$ cat src/rtl/timer_bank.sv
// Bank of NCH independent one-shot/auto-reload timers with per-channel limit registers and count readback.
// Optional shared prescaler enabled by defining TIMER_PRESCALE_EN.
module timer_bank #(
    parameter int unsigned NCH       = 3,
    parameter int unsigned CW        = 28,
    parameter int unsigned RST_LIMIT = 1,
    parameter int unsigned PRESCALE  = 25000000,
    localparam int unsigned CHW      = (NCH > 1) ? $clog2(NCH) : 1
) (
    input  logic           clk,
    input  logic           rst,
    input  logic [NCH-1:0] start,
    input  logic [NCH-1:0] clear,
    input  logic [NCH-1:0] en,
    input  logic [NCH-1:0] periodic,
    input  logic           cfg_we,
    input  logic [CHW-1:0] cfg_ch,
    input  logic [CW-1:0]  cfg_limit,
    input  logic [CHW-1:0] rd_ch,
    output logic [CW-1:0]  rd_count,
    output logic [NCH-1:0] done,
    output logic [NCH-1:0] tick
);

    typedef enum logic [1:0] {
        S_IDLE = 2'd0,
        S_RUN  = 2'd1,
        S_DONE = 2'd2
    } state_t;

    if (NCH < 1 || NCH > 16 || CW < 1 || PRESCALE < 1) begin : g_bad_param
        $error("timer_bank: parameter out of range");
    end

    state_t         state_q [NCH];
    state_t         state_d [NCH];
    logic [CW-1:0]  count_q [NCH];
    logic [CW-1:0]  count_d [NCH];
    logic [CW-1:0]  limit_q [NCH];
    logic [CW-1:0]  limit_d [NCH];
    logic [CW-1:0]  eff_lim [NCH];
    logic [CW:0]    cnt_inc [NCH];
    logic [NCH-1:0] tick_d;
    logic [CW-1:0]  rd_sel;
    logic           strobe;

`ifdef TIMER_PRESCALE_EN
    localparam int unsigned PW = (PRESCALE > 1) ? $clog2(PRESCALE) : 1;

    logic [PW-1:0] pre_q;

    // Shared free-running divider; strobe marks the last cycle of each period.
    assign strobe = (pre_q == PW'(PRESCALE - 1));

    always_ff @(posedge clk) begin
        if (rst || strobe) begin
            pre_q <= '0;
        end else begin
            pre_q <= pre_q + PW'(1);
        end
    end
`else
    assign strobe = 1'b1;
`endif

    // Per-channel next state: clear beats start beats counting.
    always_comb begin
        tick_d = '0;
        for (int i = 0; i < NCH; i++) begin
            state_d[i] = state_q[i];
            count_d[i] = count_q[i];
            limit_d[i] = limit_q[i];
            eff_lim[i] = (limit_q[i] == '0) ? CW'(1) : limit_q[i];
            cnt_inc[i] = {1'b0, count_q[i]} + (CW + 1)'(1);

            if (clear[i]) begin
                state_d[i] = S_IDLE;
                count_d[i] = '0;
            end else if (start[i]) begin
                state_d[i] = S_RUN;
                count_d[i] = '0;
            end else if (state_q[i] == S_RUN && en[i] && strobe) begin
                if (cnt_inc[i] >= {1'b0, eff_lim[i]}) begin
                    tick_d[i] = 1'b1;
                    if (periodic[i]) begin
                        count_d[i] = '0;
                    end else begin
                        count_d[i] = eff_lim[i];
                        state_d[i] = S_DONE;
                    end
                end else begin
                    count_d[i] = cnt_inc[i][CW-1:0];
                end
            end

            if (cfg_we && cfg_ch == CHW'(i)) begin
                limit_d[i] = cfg_limit;
            end
        end
    end

    // Readback mux; unmatched (out-of-range) selects read as zero.
    always_comb begin
        rd_sel = '0;
        for (int i = 0; i < NCH; i++) begin
            if (rd_ch == CHW'(i)) begin
                rd_sel = count_q[i];
            end
        end
    end

    always_ff @(posedge clk) begin
        if (rst) begin
            for (int i = 0; i < NCH; i++) begin
                state_q[i] <= S_IDLE;
                count_q[i] <= '0;
                limit_q[i] <= CW'(RST_LIMIT);
            end
            done     <= '0;
            tick     <= '0;
            rd_count <= '0;
        end else begin
            for (int i = 0; i < NCH; i++) begin
                state_q[i] <= state_d[i];
                count_q[i] <= count_d[i];
                limit_q[i] <= limit_d[i];
                done[i]    <= (state_d[i] == S_DONE);
            end
            tick     <= tick_d;
            rd_count <= rd_sel;
        end
    end

endmodule

$ cat config.mk
export PLATFORM = asap7
export DESIGN_NAME = timer_bank
export DESIGN_NICKNAME = d
export VERILOG_FILES = /design/src/rtl/timer_bank.sv
export SDC_FILE = /design/constraint.sdc
export NUM_CORES = 1
export LEC_CHECK = 0
export ABC_AREA = 0
export BUFFER_PORTS_ARGS = -buffer_cell BUFx2_ASAP7_75t_R
export CORE_UTILIZATION = 60
export CORNER = WC
export DETAILED_ROUTE_END_ITERATION = 7
export HOLD_SLACK_MARGIN = 2.0
export PLACE_DENSITY = 0.8
export SYNTH_ARGS = -nofsm -noshare
export SYNTH_HDL_FRONTEND = slang
export SYNTH_SLANG_ARGS = --single-unit
export TNS_END_PERCENT = 30
$ cat constraint.sdc
# times in ps, capacitances in fF
create_clock -name clk -period 1334 [get_ports clk]
set_input_delay 200.1 -clock clk [delete_from_list [all_inputs] [get_ports clk]]
set_output_delay 200.1 -clock clk [all_outputs]
set_load 2 [all_outputs]
==> results.py, run 1 <==
metrics = {
    "run_status": {
        "status": "finished clean",
    },
    "floorplan": {
        "coreArea_um2": 382,
        "boundaryPins": 81,
        "die_h_um": 21.7,
        "start_util": 0.610,
        "die_area_um2": 471,
        "core.rowCount": 72,
        "die_w_um": 21.7,
    },
    "detailed_routing": {
        "dr_total_vias": 17750,
        "wl_per_cell_um": 2.86,
        "ant_nets": 0,
        "drt_iter0_markers": 590,
        "drcViolationCount": 0,
        "drt_first_pass_iters": 4,
        "wirelength_um": 5570,
        "via_per_inst": 9.10,
    },
    "pwr": {
        "power_switching_uw": 97.3,
        "pwr-share-clk": 0.385,
        "irDropWorstVdd_v": 0.000719,
        "power.leakage_uw": 3.01,
        "power.density_nw_per_um2": 1560,
        "seqPwrFrac": 0.443,
        "p_int_uw": 260,
        "power_uw": 360,
        "swShare": 0.270,
        "comb_power_share": 0.173,
    },
    "synthesis": {
        "synth_area_um2": 233,
        "ys_warn_count": 4,
        "netlist_instances": 1948,
        "synthFlopType": "DFFHQNx1",
        "async_reset_ff_frac": 0,
        "synth_cell_types": 47,
        "synth_fp_nets": 1995,
        "yosys_register_bits": 208,
        "yosysSeqAreaShare": 0.260,
        "syn_avg_cell_area_um2": 0.120,
    },
    "worst_hold_path": {
        "min_path_type": "in -> reg",
    },
    "cells_and_area": {
        "nets": 1832,
        "area_delta_synth_final_pct": -1.23,
        "fillers": 2019,
        "multi_input_area_um2": 145,
        "layout-drive-gt1-share": 0.349,
        "regArea_um2": 60.7,
        "num_antenna_cells": 0,
        "layout.cells.non_filler": 1950,
        "final_cell_area_um2": 230,
    },
    "clock_network": {
        "cts.repair.resized": 0,
        "cts_made_buffers": 28,
        "holdBufCountCts": 0,
        "cts_sinks": 208,
        "tritoncts": "built",
        "ctsRootBufferMaster": "BUFx4",
        "cts_max_level": 1,
        "clk_path_buf_depth": 3,
        "postCtsSetupRepairBufs": 0,
        "cts.clk_slew.worst_paths_ps": 25,
        "clk_latency_ps": 153,
    },
    "worst_setup_path": {
        "critical_path_required_ps": 1473,
        "crit_fanout": 34,
        "cp-start-kind": "register",
        "critPathKind": "reg -> reg",
        "r2r_slack_ps": 248,
        "cp-end-kind": "register",
        "arrival_ps": 1225,
    },
    "placement": {
        "place.gp.congestion": 0.628,
        "dpl.hpwl_um": 3950,
        "dpl.cell_count": 1899,
        "place_area_um2": 223,
        "io_buffers": 80,
    },
    "grt": {
        "grt.overflow.total": 0,
        "grt_pass1_wl_um": 8410,
        "track_usage": 0.137,
        "grt_max_degree": 72,
        "grt_pass1_vias": 15556,
    },
    "timing": {
        "grt_setup_unrepaired": "false",
        "period_minus_slack_ps": 1086,
        "relSlewSlack": 0.127,
        "finalClockSkew_ps": 16.1,
        "whs_ps": 90.7,
        "maxSlewViolCount": 0,
        "worst_slew_pin_slew_ps": 279,
        "fin_tns_setup_ps": 0,
        "max_freq_mhz": 921,
        "finalSetupViolations": 0,
        "hold_viol": 0,
        "fin_crit_sh": 0.814,
    },
    "run": {
        "maxCapViolCount": 0,
    },
}
-- path summary, 6_finish.rpt --
| check | start | to | cells past startpoint |
|---|---|---|---|
| worst max-delay path | count_q[0][56]$_SDFFE_PP0P_ | count_q[0][60]$_SDFFE_PP0P_ | 11 |
| worst min-delay path | start[1] | done[1]$_SDFF_PP0_ | 3 |
| worst max register to register | count_q[0][56]$_SDFFE_PP0P_ | count_q[0][60]$_SDFFE_PP0P_ | 11 |
| worst min register to register | state_q[0][3]$_SDFF_PP0_ | state_q[0][3]$_SDFF_PP0_ | 1 |
-- critical path, cell delays in order, from the launching register on --
cell,delay [ps]
DFFHQNx1,130
OR5x1,143
OR4x1,152
OR3x1,94
XNOR2x2,52
AOI221x1,27
AND3x1,54
AND5x1,63
AO21x2,117
NOR2x1,82
BUFx2,88
OA211x2,65
-- synthesized netlist by cell type, drive strengths merged (2+ instances only) --
cell    count  area, um2
OR3        73       6.39
OA211     133       15.5
INV       127       5.55
AND2       90       7.87
BUF       292       22.0
XOR2       27       4.33
AO32       14       1.63
AOI21      59       6.88
AND3       46       4.02
AO22        7      0.919
AOI221      8       1.63
AND4       39       3.98
MAJ        12       1.57
AOI211     17       2.97
OR2        66       5.86
AO21      108       9.46
AND5        9       1.05
OR5        12       1.40
NAND3       8       1.28
AO221      33       4.81
OA31       12       2.62
AO31        4      0.933
NAND2     138       12.1
DFFHQN    208       60.7
OR4        83       8.47
NOR3       16       2.57
OA21       76       7.76
OAI22      36       5.25
OA221       2      0.467
AO222       3      0.525
NOR2       69       6.09
AOI22       8       1.17
OA22        6      0.875
OAI21      60       7.00
XNOR2      40       6.43
AO33        4      0.583
-- per-layer routing --
| metal | global-route usage | vias to the layer above | wire length (um) |
|---|---|---|---|
| M6 | 0 | 2 | 0 |
| M2 | 0.313 | 9624 | 1910 |
| M5 | 0.0262 | 2 | 163 |
| M3 | 0.287 | 1416 | 2780 |
| M1 | - | 6536 | - |
| M7 | 0 | - | 2 |
| M4 | 0.0349 | 170 | 710 |
-- sequential cells by signal, summed over array words and instances (netlist names) --
signal / cells
count_q: 84
limit_q: 84
rd_count: 28
state_q: 6
done: 3
tick: 3
-- stage by stage --
step           setup slack (ps)  utilization
3_3_place_gp                284        0.583
6_report                    248        0.603
3_5_place_dp                268        0.583
4_1_cts                     263        0.603
2_1_floorplan               519            -
5_1_grt                     227        0.603
-- cells in the final DEF, fill, tap and decap left out, drive strengths merged, types with 17 or more instances in the layout --
master and instances:
AOI211 17, AO21 108, OA21 76, INV 132, AO221 33, AOI21 59
BUF 145, NOR2 69, AND2 90, AND4 39, OAI21 60, AND3 46
OR4 83, OR2 66, DFFHQN 208, XNOR2 40, OA211 133, OAI22 36
NAND2 138, XOR2 27, OR3 73
-- power by group through the flow --
stage | sequential (uW) | clock [uW] | combinational [uW]
4_1_cts | 159 | 139 | 61.3
6_report | 159 | 138 | 62.1
2_1_floorplan | 161 | 0 | 58.5
3_3_place_gp | 164 | 0 | 60.6
3_5_place_dp | 164 | 0 | 61.1
5_1_grt | 160 | 144 | 64.2
-- layout make-up --
class                      instances  share of cell area
clock buffer                      46              0.0315
clock inverter                     5             0.00158
inverter                         127              0.0242
multi-input combinational       1321               0.629
sequential                       208               0.263
tap                              144              0.0182
timing repair buffer              99              0.0318
-- kinds of logic (layout without fill, tap and decap cells) --
family          count (synthesis)  count (layout)  share of synthesized area
compound gates                593             593                      0.307
xor+xnor                       67              67                     0.0461
fa+ha+maj                      12              12                    0.00675
simple gates                  649             649                      0.262
flops                         208             208                      0.260
buf+inv                       419             277                      0.118
No activity file was read; power rests on OpenSTA's default activity.
==> run 2: changes to the inputs <==
==> constraint.sdc (replaced) <==
# times in ps, capacitances in fF
create_clock -name clk -period 1070 [get_ports clk]
set_input_delay 160.5 -clock clk [delete_from_list [all_inputs] [get_ports clk]]
set_output_delay 160.5 -clock clk [all_outputs]
set_load 2 [all_outputs]
==> results.py, run 2 (synthesized netlist as in run 1, its figures left out) <==
metrics = {
    "run_status": {
        "status": "finished clean",
    },
    "clock_network": {
        "tritoncts": "built",
        "ctsRootBufferMaster": "BUFx4",
        "clk_latency_ps": 151,
        "cts_sinks": 208,
        "cts.clk_slew.worst_paths_ps": 24,
        "cts_made_buffers": 28,
        "cts_max_level": 1,
        "postCtsSetupRepairBufs": 0,
        "clk_path_buf_depth": 3,
        "cts.repair.resized": 0,
        "holdBufCountCts": 0,
    },
    "floorplan": {
        "die_h_um": 21.7,
        "boundaryPins": 81,
        "coreArea_um2": 382,
        "die_area_um2": 471,
        "start_util": 0.610,
        "core.rowCount": 72,
        "die_w_um": 21.7,
    },
    "timing": {
        "fin_crit_sh": 0.872,
        "finalClockSkew_ps": 13.2,
        "finalSetupViolations": 0,
        "max_freq_mhz": 1070,
        "grt_setup_unrepaired": "false",
        "maxSlewViolCount": 0,
        "hold_viol": 0,
        "fin_tns_setup_ps": 0,
        "worst_slew_pin_slew_ps": 267,
        "whs_ps": 54.9,
        "relSlewSlack": 0.165,
        "period_minus_slack_ps": 933,
    },
    "pwr": {
        "power.density_nw_per_um2": 1940,
        "irDropWorstVdd_v": 0.00139,
        "power_uw": 448,
        "power.leakage_uw": 3.03,
    },
    "detailed_routing": {
        "wl_per_cell_um": 2.87,
        "drcViolationCount": 0,
        "dr_total_vias": 17945,
        "ant_nets": 0,
        "wirelength_um": 5630,
        "drt_first_pass_iters": 4,
        "drt_iter0_markers": 475,
        "via_per_inst": 9.15,
    },
    "worst_hold_path": {
        "worstHoldPathCells": 3,
        "min_path_type": "in -> reg",
        "whs_endpoint": "done[1]$_SDFF_PP0_",
        "hp-start": "start[1]",
    },
    "grt": {
        "grt_max_degree": 74,
        "grt_pass1_wl_um": 8500,
        "grt_pass1_vias": 15816,
        "grt.overflow.total": 0,
        "track_usage": 0.138,
    },
    "cells_and_area": {
        "nets": 1843,
        "layout_commonest_cell": "DFFHQNx1",
        "area_delta_synth_final_pct": -0.857,
        "final_cell_area_um2": 231,
        "final_cell_mix": "DFFHQNx1 (208), NAND2x1 (138), OA211x2 (133)",
        "num_antenna_cells": 0,
        "layout-drive-gt1-share": 0.353,
        "layout.cells.non_filler": 1961,
        "reg_top3": "count_q: 84 flops, limit_q: 84 flops, rd_count: 28 flops",
    },
    "worst_setup_path": {
        "critical_path_required_ps": 1211,
        "ff2ff_path_depth": 11,
        "cp-end-kind": "register",
        "crit_buf_inv": 1,
        "cp_cell_sequence": "OR5x1, BUFx2, OR4x1, XOR2x2, OA221x2, AO221x1, AO32x1, AOI221x1, OA21x2, NOR2x2, AND2x2",
        "path_delay_family": "simple AND/OR/NAND/NOR gates",
        "r2r_slack_ps": 137,
        "cp-start-kind": "register",
        "crit_slowest_cell": "OR5x1",
        "slowest_delay_ps": 127,
        "arrival_ps": 1074,
        "crit_fanout": 16,
        "r2r-end": "tick[1]$_SDFF_PP0_",
        "r2r-start": "count_q[0][30]$_SDFFE_PP0P_",
        "critPathKind": "reg -> reg",
    },
    "placement": {
        "dpl.hpwl_um": 4050,
        "place_area_um2": 224,
        "io_buffers": 80,
        "place.gp.congestion": 0.616,
        "dpl.cell_count": 1910,
    },
    "run": {
        "maxCapViolCount": 0,
    },
}
run 2: how the worst max path moves through the flow:
stage / from / end / slack [ps] / depth (start not counted)
floorplan: count_q[0][57]$_SDFFE_PP0P_ / count_q[0][72]$_SDFFE_PP0P_ / 255 / 14
global placement: count_q[0][30]$_SDFFE_PP0P_ / tick[1]$_SDFF_PP0_ / 170 / 11
detailed placement: count_q[0][30]$_SDFFE_PP0P_ / tick[1]$_SDFF_PP0_ / 155 / 10
CTS: count_q[0][30]$_SDFFE_PP0P_ / tick[1]$_SDFF_PP0_ / 149 / 11
global route: count_q[0][30]$_SDFFE_PP0P_ / tick[1]$_SDFF_PP0_ / 120 / 11
finish: count_q[0][30]$_SDFFE_PP0P_ / tick[1]$_SDFF_PP0_ / 137 / 11
run 2: per-stage QoR:
stage / utilization / setup WS (ps)
after floorplan: - / 255
after global placement: 0.585 / 170
after detailed placement: 0.585 / 155
after CTS: 0.605 / 149
after global routing: 0.605 / 120
final: 0.605 / 137
run 2: report_power, final:
part,leakage (uW),switching (uW),internal [uW]
Clock,0.142,69.6,103
Combinational,2.34,40.7,34.1
Sequential,0.541,9.74,188
Total,3.03,120,325
run 2: worst register-to-register path: cells and delay by family, from the launching register on:
family,cells,stage delay (ps)
AO/OA/AOI/OAI,5,324
XOR/XNOR,1,52
buffers and inverters,1,78
flip-flops,1,116
AND/OR/NAND/NOR,4,355
run 2: area by class of cell:
class | instances | area (um2)
fillers | 2025 | 151
multi-input cells | 1321 | 145
flip-flops and latches | 208 | 60.7
repair buffers | 110 | 8.14
clock buffers | 46 | 7.29
inverters | 127 | 5.58
well taps | 144 | 4.20
clock inverters | 5 | 0.365
run 2: metal layers:
layer,up-vias,global-route usage,routed length [um]
M1,6559,-,-
M2,9745,0.306,1900
M3,1469,0.287,2790
M4,164,0.0422,733
M5,6,0.0337,199
M6,2,0,3
M7,-,0,0
==> run 3: changes to the inputs <==
--- a/config.mk
+++ b/config.mk
@@ -6,12 +6,13 @@
 export NUM_CORES = 1
 export LEC_CHECK = 0
 export ABC_AREA = 0
-export BUFFER_PORTS_ARGS = -buffer_cell BUFx2_ASAP7_75t_R
+export CORE_ASPECT_RATIO = 0.5
 export CORE_UTILIZATION = 60
 export CORNER = WC
 export DETAILED_ROUTE_END_ITERATION = 7
+export DONT_BUFFER_PORTS = 1
 export HOLD_SLACK_MARGIN = 2.0
-export PLACE_DENSITY = 0.8
+export PLACE_DENSITY = 0.78
 export SYNTH_ARGS = -nofsm -noshare
 export SYNTH_HDL_FRONTEND = slang
 export SYNTH_SLANG_ARGS = --single-unit
==> results.py, run 3 (synthesized netlist as in run 1, its figures left out) <==
metrics = {
    "floorplan": {
        "die_h_um": 15.9,
        "die_area_um2": 476,
        "die_w_um": 29.9,
        "core.rowCount": 51,
        "coreArea_um2": 383,
        "start_util": 0.609,
        "boundaryPins": 81,
    },
    "clock_network": {
        "clk_path_buf_depth": 3,
        "postCtsSetupRepairBufs": 0,
        "tritoncts": "built",
        "cts_max_level": 1,
        "cts.repair.resized": 0,
        "holdBufCountCts": 0,
        "ctsRootBufferMaster": "BUFx8",
        "cts_sinks": 208,
        "clk_latency_ps": 122,
        "cts_made_buffers": 13,
        "cts.clk_slew.worst_paths_ps": 29,
    },
    "cells_and_area": {
        "regArea_um2": 60.7,
        "utilization": 0.581,
        "area_delta_synth_final_pct": -4.58,
        "final_cell_mix": "DFFHQNx1 (208), NAND2x1 (138), OA211x2 (133)",
        "reg_top3": "count_q: 84 flops, limit_q: 84 flops, rd_count: 28 flops",
        "multi_input_area_um2": 145,
        "final_cell_area_um2": 223,
        "nets": 1745,
        "layout-drive-gt1-share": 0.310,
        "fillers": 1983,
        "num_antenna_cells": 0,
        "layout_commonest_cell": "DFFHQNx1",
    },
    "timing": {
        "fin_crit_sh": 0.882,
        "hold_viol": 0,
        "max_freq_mhz": 1060,
        "finalClockSkew_ps": 13.1,
        "fin_tns_setup_ps": 0,
        "relSlewSlack": 0.215,
        "maxSlewViolCount": 0,
        "finalSetupViolations": 0,
        "worst_slew_pin_slew_ps": 251,
        "period_minus_slack_ps": 943,
        "grt_setup_unrepaired": "false",
    },
    "worst_setup_path": {
        "crit_fanout": 16,
        "critPathKind": "reg -> reg",
        "arrival_ps": 1043,
        "cp-start-kind": "register",
        "critical_path_required_ps": 1169,
        "ff2ff_path_depth": 10,
        "cp-end-kind": "register",
    },
    "detailed_routing": {
        "wl_m2_um": 1990,
        "via_per_inst": 9.49,
        "wl_per_cell_um": 2.96,
        "drt_iter0_markers": 623,
        "ant_nets": 0,
        "routed-wl-m4_um": 825,
        "wirelength_um": 5430,
        "wl_m3_um": 2420,
        "dr_total_vias": 17390,
        "drt_first_pass_iters": 4,
        "drcViolationCount": 0,
    },
    "placement": {
        "place_area_um2": 217,
        "dpl.hpwl_um": 3880,
        "place.gp.congestion": 0.605,
        "io_buffers": 0,
    },
    "run": {
        "maxCapViolCount": 0,
    },
    "pwr": {
        "power.leakage_uw": 2.88,
        "power.density_nw_per_um2": 1850,
        "power_uw": 412,
        "irDropWorstVdd_v": 0.00101,
    },
    "grt": {
        "grt_pass1_wl_um": 8050,
        "track_usage": 0.133,
        "grt.overflow.total": 0,
        "grt_max_degree": 100,
        "grt_pass1_vias": 14641,
    },
    "worst_hold_path": {
        "min_path_type": "in -> reg",
        "worstHoldPathCells": 1,
    },
    "run_status": {
        "status": "finished clean",
    },
}
==> run 3: layout make-up <==
cell class,instances,share of cell area
clock inverter,5,0.00347
multi-input combinational,1321,0.651
clock buffer,17,0.0209
tap,128,0.0168
timing repair buffer,27,0.00970
inverter,127,0.0251
sequential,208,0.273
==> run 3: routing by layer <==
| layer | track usage | up-vias | share of wire |
|---|---|---|---|
| M4 | 0.0385 | 147 | 0.15 |
| M6 | 0 | 2 | 0 |
| M5 | 0.0258 | 2 | 0.034 |
| M1 | - | 6350 | - |
| M2 | 0.334 | 9499 | 0.37 |
| M3 | 0.249 | 1390 | 0.45 |
| M7 | 0 | - | 0.00018 |
==> run 3: report_power, final <==
group | internal [uW] | switching, uW | total [uW]
Clock | 74.5 | 69.2 | 144
Sequential | 188 | 9.70 | 198
Combinational | 31.6 | 35.8 | 69.6
Total | 294 | 115 | 412
==> run 3: final timing paths <==
kind,from,end,slack [ps]
setup / recovery,count_q[0][28]$_SDFFE_PP0P_,tick[1]$_SDFF_PP0_,127
hold / removal,rst,limit_q[0][56]$_SDFFE_PP1P_,44
setup reg to reg,count_q[0][28]$_SDFFE_PP0P_,tick[1]$_SDFF_PP0_,127
hold reg to reg,state_q[0][3]$_SDFF_PP0_,state_q[0][3]$_SDFF_PP0_,95
==> run 3: worst max-delay path, stage by stage, from the launching register on <==
cell and delay, ps:
DFFHQNx1 128, OR5x1 133, BUFx2 77, NOR3x1 29
AND3x1 67, XNOR2x2 72, XNOR2x2 42, OR5x1 117
OA21x2 93, NOR2x2 97, AND2x2 60
==> run 3: stage by stage <==
step | setup WS (ps) | std cells | hold WS [ps]
2_1_floorplan | 255 | 1948 | 88.8
3_3_place_gp | 143 | 1811 | 93.3
3_5_place_dp | 134 | 1811 | 93.9
4_1_cts | 134 | 1833 | 43.5
5_1_grt | 105 | 1833 | 43.1
6_report | 127 | 1833 | 44.5
